===== src/rtl/writeback.sv =====
// Writeback stage: one-deep result register, 32-entry register file, per-register
// pending-write scoreboard, and combinational decode read ports with commit bypass.
module writeback #(
  parameter int DATA_W = 32,
  parameter int ADDR_W = 5,
  parameter int CNT_W  = 2
) (
  input  logic              clk,
  input  logic              rst,
  input  logic              wb_valid,
  output logic              wb_ready,
  input  logic [ADDR_W-1:0] wb_dest,
  input  logic [DATA_W-1:0] wb_data,
  input  logic              claim_valid,
  output logic              claim_ready,
  input  logic [ADDR_W-1:0] claim_dest,
  input  logic [ADDR_W-1:0] rd_addr_1,
  input  logic [ADDR_W-1:0] rd_addr_2,
  output logic [DATA_W-1:0] rd_data_1,
  output logic [DATA_W-1:0] rd_data_2,
  output logic              rd_hazard,
  output logic [31:0]       retire_count,
  output logic              sb_error
);

  localparam int NREG = 2 ** ADDR_W;
  localparam logic [CNT_W-1:0] CNT_MAX = '1;
  localparam logic [CNT_W-1:0] CNT_ONE = CNT_W'(1);

  logic              q_valid_q, q_valid_d;
  logic [ADDR_W-1:0] q_dest_q, q_dest_d;
  logic [DATA_W-1:0] q_data_q, q_data_d;
  logic [DATA_W-1:0] regfile_q [NREG];
  logic [DATA_W-1:0] regfile_d [NREG];
  logic [CNT_W-1:0]  pending_q [NREG];
  logic [CNT_W-1:0]  pending_d [NREG];
  logic [31:0]       retire_count_q, retire_count_d;
  logic              sb_error_q, sb_error_d;

  logic              accept;
  logic              claim_fire;
  logic              commit_nz;
  logic              byp_1, byp_2;
  logic [CNT_W-1:0]  pend_1, pend_2;
  logic              haz_1, haz_2;

  assign wb_ready    = ~rst;
  assign accept      = wb_valid & wb_ready;
  assign claim_ready = (pending_q[claim_dest] != CNT_MAX);
  assign claim_fire  = claim_valid & claim_ready & (claim_dest != '0);
  assign commit_nz   = q_valid_q & (q_dest_q != '0);

  always_comb begin
    q_valid_d = accept;
    q_dest_d  = q_dest_q;
    q_data_d  = q_data_q;
    if (accept) begin
      q_dest_d = wb_dest;
      q_data_d = wb_data;
    end
  end

  // Decrement on commit first, then increment on claim, so a same-register
  // claim and commit in one cycle cancel out.
  always_comb begin
    regfile_d      = regfile_q;
    pending_d      = pending_q;
    retire_count_d = retire_count_q;
    sb_error_d     = sb_error_q;
    if (q_valid_q) retire_count_d = retire_count_q + 32'd1;
    if (commit_nz) begin
      regfile_d[q_dest_q] = q_data_q;
      if (pending_q[q_dest_q] == '0) sb_error_d = 1'b1;
      else pending_d[q_dest_q] = pending_q[q_dest_q] - CNT_ONE;
    end
    if (claim_fire) pending_d[claim_dest] = pending_d[claim_dest] + CNT_ONE;
  end

  always_ff @(posedge clk or posedge rst) begin
    if (rst) begin
      q_valid_q      <= 1'b0;
      q_dest_q       <= '0;
      q_data_q       <= '0;
      retire_count_q <= '0;
      sb_error_q     <= 1'b0;
      for (int i = 0; i < NREG; i++) begin
        regfile_q[i] <= '0;
        pending_q[i] <= '0;
      end
    end else begin
      q_valid_q      <= q_valid_d;
      q_dest_q       <= q_dest_d;
      q_data_q       <= q_data_d;
      retire_count_q <= retire_count_d;
      sb_error_q     <= sb_error_d;
      regfile_q      <= regfile_d;
      pending_q      <= pending_d;
    end
  end

  assign byp_1 = q_valid_q & (q_dest_q == rd_addr_1) & (rd_addr_1 != '0);
  assign byp_2 = q_valid_q & (q_dest_q == rd_addr_2) & (rd_addr_2 != '0);
  assign pend_1 = pending_q[rd_addr_1];
  assign pend_2 = pending_q[rd_addr_2];

  assign rd_data_1 = byp_1 ? q_data_q : regfile_q[rd_addr_1];
  assign rd_data_2 = byp_2 ? q_data_q : regfile_q[rd_addr_2];

  // A single outstanding write is resolved once its result is being bypassed.
  assign haz_1 = (rd_addr_1 != '0) & ((pend_1 > CNT_ONE) | ((pend_1 == CNT_ONE) & ~byp_1));
  assign haz_2 = (rd_addr_2 != '0) & ((pend_2 > CNT_ONE) | ((pend_2 == CNT_ONE) & ~byp_2));
  assign rd_hazard = haz_1 | haz_2;

  assign retire_count = retire_count_q;
  assign sb_error     = sb_error_q;

endmodule

===== config.mk =====
export PLATFORM = ihp-sg13g2
export DESIGN_NAME = writeback
export DESIGN_NICKNAME = d
export VERILOG_FILES = /design/src/rtl/writeback.sv
export SDC_FILE = /design/constraint.sdc
export NUM_CORES = 2
export LEC_CHECK = 0
export BUFFER_PORTS_ARGS = -buffer_cell sg13g2_buf_2
export CAP_MARGIN = 25
export CORE_MARGIN = 20
export CORE_UTILIZATION = 65
export CTS_CLUSTER_DIAMETER = 30
export CTS_CLUSTER_SIZE = 5
export DETAILED_ROUTE_END_ITERATION = 10
export MAX_ROUTING_LAYER = Metal4
export PLACE_DENSITY = 0.95
export SETUP_SLACK_MARGIN = 0.05
export SLEW_MARGIN = 0
export SYNTH_ARGS = -nofsm -noshare
export SYNTH_HDL_FRONTEND = slang
export SYNTH_SLANG_ARGS = --single-unit

===== constraint.sdc =====
create_clock -name clk -period 45.1 [get_ports clk]
set_input_delay 2.255 -clock clk [delete_from_list [all_inputs] [get_ports clk]]
set_output_delay 2.255 -clock clk [all_outputs]
set_load 0.02 [all_outputs]

Word-level counts from Yosys, hierarchy flattened. Cells that the tools add are included.

Word-level logic and storage cells: 150. Output and inout bits: 100. Bits of input ports: 56. Register bits after elaboration: 1159.

Add/sub/neg operators: 3. Reduce and logical (&&, ||, !) cells: 8. $lt $le $gt $ge: 8. Bitwise logic cells: 22. Eq/ne operators: 5. Mux-type cells: 35.

Operators with widths (number): bitwise mux 1024 bit (1); binary-select mux 32 bit (select 5 bit) (2); two-way mux 32 bit (7); two-way mux 64 bit (3); demux 32 bit (select 5 bit) (1); bitwise mux 64 bit (2); binary-select mux 2 bit (select 5 bit) (5); adder 32 x 1 -> 32 bit, second input constant (1); >= comparator 6 bit, second input constant (4); two-way mux 2 bit (12); inverter 5 -> 6 bit (4); demux 2 bit (select 5 bit) (2); nonzero test 5 bit (4); AND 1 bit (12); less-than comparator 6 x 1 -> 1 bit, second input constant (2); == test 5 bit (2); == test 2 x 1 -> 1 bit, second input constant (2); > comparator 2 x 1 -> 1 bit, second input constant (2); inverter 1 bit (3); bitwise OR 1 bit (3); adder 2 x 1 -> 2 bit, second input constant (1); logical AND 1 bit (2); zero test 2 bit (1); inequality test 2 bit, second input constant (1); 2 further kinds (2).

Depth between registers and ports, before layout.
Word-level depth: 14. Mapped depth: 21.

Worst setup path before layout. OpenSTA, ideal clock, no wires.

Path type: input -> output. Start point: input port rst. End point: output port wb_ready. Stages on the path: 1. Buffers on the path: 0. Data required time: 42845 ps. Data arrival time: 18159 ps. Slack: 24686 ps. Path through: inv_1.

Cells in the longest elaborated chain, start to end: 1.

RTL lines: start, declared (line 9) `input logic rst,`; inverter 1 bit (line 47) `assign wb_ready = ~rst;`; end, declared (line 11) `output logic wb_ready,`.

Every way passes these cells.

Final worst setup path.
Start point: input port rd_addr_1[2]. End point: output port rd_data_1[15].

Cells in the longest elaborated chain, start to end: 5. Elaborated cells on any way between the ends: 9. Classes of those cells: eq/ne (1); mux (4); bitwise (3); reduce/logical (1).

RTL lines: start, declared (line 17) `input logic [ADDR_W-1:0] rd_addr_1,`; inverter 5 -> 6 bit (implied by the code) (line 106) `assign rd_data_1 = byp_1 ? q_data_q : regfile_q[rd_addr_1];`; binary-select mux 32 bit (select 5 bit) (line 106); two-way mux 32 bit (implied by the code) (2 in a row) (line 106); two-way mux 32 bit * (line 106); end, declared (line 19) `output logic [DATA_W-1:0] rd_data_1,`.

Mark *: on every way between the ends. The rest lies on a longest branch, timed or not. The select of a mux whose other input is x is not followed.

==> run_results.csv <==
group,metric,value,unit
setup_path,criticalPathCategory,"in -> out",
setup_path,reg2reg_from,"q_dest_q[1]",
clocking,cts_buffers,381,
setup_path,r2r_cells,18,
logic_synthesis,yosysSeqAreaShare,0.478,
sta,rsz0062_at_grt,"false",
floorplanning,die_w,461,um
finish,area_delta_synth_final,19.2,%
placed_design,dp_cells,4996,
placed_design,hpwl,200000,um
drt,firstDrtPassIters,11,
drt,wl_metal3,135000,um
finish,final_cell_area,137000,sq um
drt,wl_metal4,67500,um
sta,period_share,0.176,
setup_path,crit_fanout,8,
floorplanning,initial_utilization,0.659,
power_and_ir_drop,leakagePower,3950,nW
finish,instances_no_fill,5578,
power_and_ir_drop,vdd_drop_max,0.946,mV
placed_design,dpl_worst_slack,37.48,ns
logic_synthesis,netlist_area,115000,sq um
setup_path,worstSetupEndpointType,"output port",
logic_synthesis,synth_cell_types,38,
floorplanning,die_y,461,um
logic_synthesis,yosys.area.top_type,"dfrbpq_1",
floorplanning,taps,0,
sta,final-setup-viol-count,0,
logic_synthesis,yosysTopAreaCellShare,0.478,
min_path,hp-start,"retire_count[2]",
sta,clock_skew,0.0650,ns
drt,drt-total-wl,356000,um
clocking,ctsHtreeMaxLevel,6,
setup_path,crit_path_frequent_cell,"buf_1",
drt,drt_drc_violations_left,78,
logic_synthesis,syn-mean-instance-area,24.8,sq um
sta,slew-limit-headroom,0.436,
logic_synthesis,yosysWarningCount,1,
clocking,cts_setup_buffers,0,
drt,initialDrtViolationCount,8828,
setup_path,crit_slowest_cell,"buf_1",
clocking,cts_tree,"built",
clocking,cts_sinks,1125,
placed_design,place_area,117000,sq um
sta,worst_pin_slew,1.42,ns
job,max_cap_violations,0,
setup_path,path_buf_inv,9,
sta,period_needed,7.95,ns
finish,drive_gt1_frac,0.123,
min_path,min_path_type,"reg -> reg",
setup_path,start_kind,"input pin",
global_routing,grt_pass1_vias,51300,
sta,setup_tns,0,ns
drt,ant_nets,0,
setup_path,critical_path.cell_chain,"buf_2, buf_1, buf_1, buf_1, buf_1, buf_1, buf_1, buf_1, mux4_1, mux4_1, nand2b_1, o21ai_1, a21oi_1, buf_2",
floorplanning,io_pins,156,
min_path,worst_hold_path.num_cells,1,
finish,fin_util,0.785,
clocking,cts_buffer_depth,4,
power_and_ir_drop,power,4.49,mW
min_path,holdPathEnd,"retire_count[2]",
setup_path,reg2reg_slack,40.72,ns
clocking,clkTransAtPathRegs,0.02,ns
sta,setup_slack,37.15,ns
setup_path,crit_family,"buffers and inverters",
logic_synthesis,postSynthCellCount,4657,
sta,whs,0.285,ns
placed_design,gp_congestion,0.724,
run_status,violations,"design-rule violations, max-fanout violations",
setup_path,critPathArrivalTime,5.70,ns
global_routing,grt.total_usage,0.286,
floorplanning,core_region_area,175000,sq um
global_routing,grt_overflow,0,
clocking,clock_latency,0.52,ns
drt,wire_per_inst,63.8,um
clocking,cts_root_buffer,"buf_16",
drt,wl_metal2,154000,um
global_routing,antenna_found_initial,1,
logic_synthesis,syn_nets,4713,
sta,hold_violations,0,
floorplanning,die_area,213000,sq um
placed_design,io_buffers,155,
setup_path,cp.depth,14,
clocking,holdBufCountCts,0,
floorplanning,fp-row-count,110,
sta,drv_fanout,2,
logic_synthesis,ys_ff_latch,1125,
sta,max_freq,126,MHz
setup_path,slowest_delay,0.38,ns
power_and_ir_drop,powerDensity,32.6,nW/um^2
finish,fin_nets,5435,
run_status,status,"finished with violations",
drt,avgViaCountPerCell,9.79,
sta,slew_viol_final,0,
setup_path,r2r-end,"pending_q[61]",
logic_synthesis,ys.flop_type,"dfrbpq_1",
global_routing,grt_max_degree,17,
clocking,cts_resized,0,
global_routing,grt_first_pass_wirelength,497000,um
setup_path,critPathRequiredTime,42.85,ns
drt,num_vias,54600,
logic_synthesis,synth.top_cells.by_area,"dfrbpq_1 (48%), mux2_1 (20%), mux4_1 (19%)",
-- kinds of logic after synthesis --
family,after synthesis,share of synthesized area
flip-flops,1125,0.478
buffers and inverters,704,0.0491
multiplexers,1858,0.391
AO/OA/AOI/OAI,397,0.0360
XOR/XNOR,43,0.00541
AND/OR/NAND/NOR,530,0.0401
-- where the power goes --
part | internal (mW) | total (mW) | switching [mW]
clock | 1.37 | 1.90 | 0.522
sequential | 1.72 | 1.94 | 0.218
combinational | 0.348 | 0.651 | 0.302
total | 3.44 | 4.49 | 1.04
-- synthesized netlist by cell type (11+ instances only) --
master / instances
o21ai_1: 102
inv_1: 74
a21oi_2: 11
buf_4: 11
xnor2_1: 22
a22oi_1: 43
nor3_1: 34
buf_8: 22
nand2_1: 91
nand4_1: 14
mux4_1: 571
a21o_1: 21
xor2_1: 21
a21oi_1: 158
nand3_1: 63
a221oi_1: 62
mux2_1: 1287
and2_1: 36
nand2b_1: 53
dfrbpq_1: 1125
buf_2: 28
nor2_1: 147
nor2b_1: 33
buf_1: 562
nor4_1: 14
-- worst reg2reg max path: cells and delay by family (launching register included) --
family / cells / stage delay [ns]
mux: 1 / 0.18
xor+xnor: 1 / 0.46
compound gates: 5 / 0.73
flops: 1 / 0.38
simple gates: 5 / 0.94
buf+inv: 6 / 1.55
-- placed cells by master, fill, tap and decap left out, types with 21 or more instances in the layout --
cell type / n
a221oi_1: 62
xor2_1: 21
nor2_1: 147
buf_2: 155
buf_16: 401
nand3_1: 63
o21ai_1: 102
nand2b_1: 53
xnor2_1: 22
a21o_1: 21
buf_1: 812
nor2b_1: 33
mux4_1: 571
mux2_1: 1287
and2_1: 36
inv_2: 61
a22oi_1: 43
nor3_1: 34
buf_8: 45
inv_1: 150
dfrbpq_1: 1125
nand2_1: 91
a21oi_1: 158
-- flip-flops by register name, summed over array words and instances, names as in the netlist --
signal and cells:
q_dest_q 5, q_data_q 32, pending_q 62, q_valid_q 1
sb_error 1, regfile_q 992, retire_count 32
-- routing by layer --
metal	vias up	global-route usage	share of wire
Metal5	-	-	0
Metal4	0	0.0817	0.19
Metal3	7028	0.274	0.38
Metal2	26900	0.505	0.43
Metal1	20700	-	-
-- worst max path at each step --
stage,from,endpoint
detailed placement,rd_addr_1[2],rd_data_1[15]
global route,rd_addr_2[0],rd_data_2[16]
floorplan,rst,pending_q[0]
global placement,rd_addr_1[2],rd_data_1[15]
CTS,rd_addr_2[0],rd_data_2[16]
finish,rd_addr_1[2],rd_data_1[15]
-- final cells by class --
class / instances / area [sq um]
Sequential cell: 1125 / 55100
Inverter: 76 / 417
Timing Repair Buffer: 967 / 7300
Clock buffer: 446 / 19300
Antenna cell: 1 / 5.44
Clock inverter: 135 / 842
Fill cell: 4551 / 37600
Multi-Input combinational cell: 2828 / 54500
Note: power is estimated with default switching activity, not from simulation.
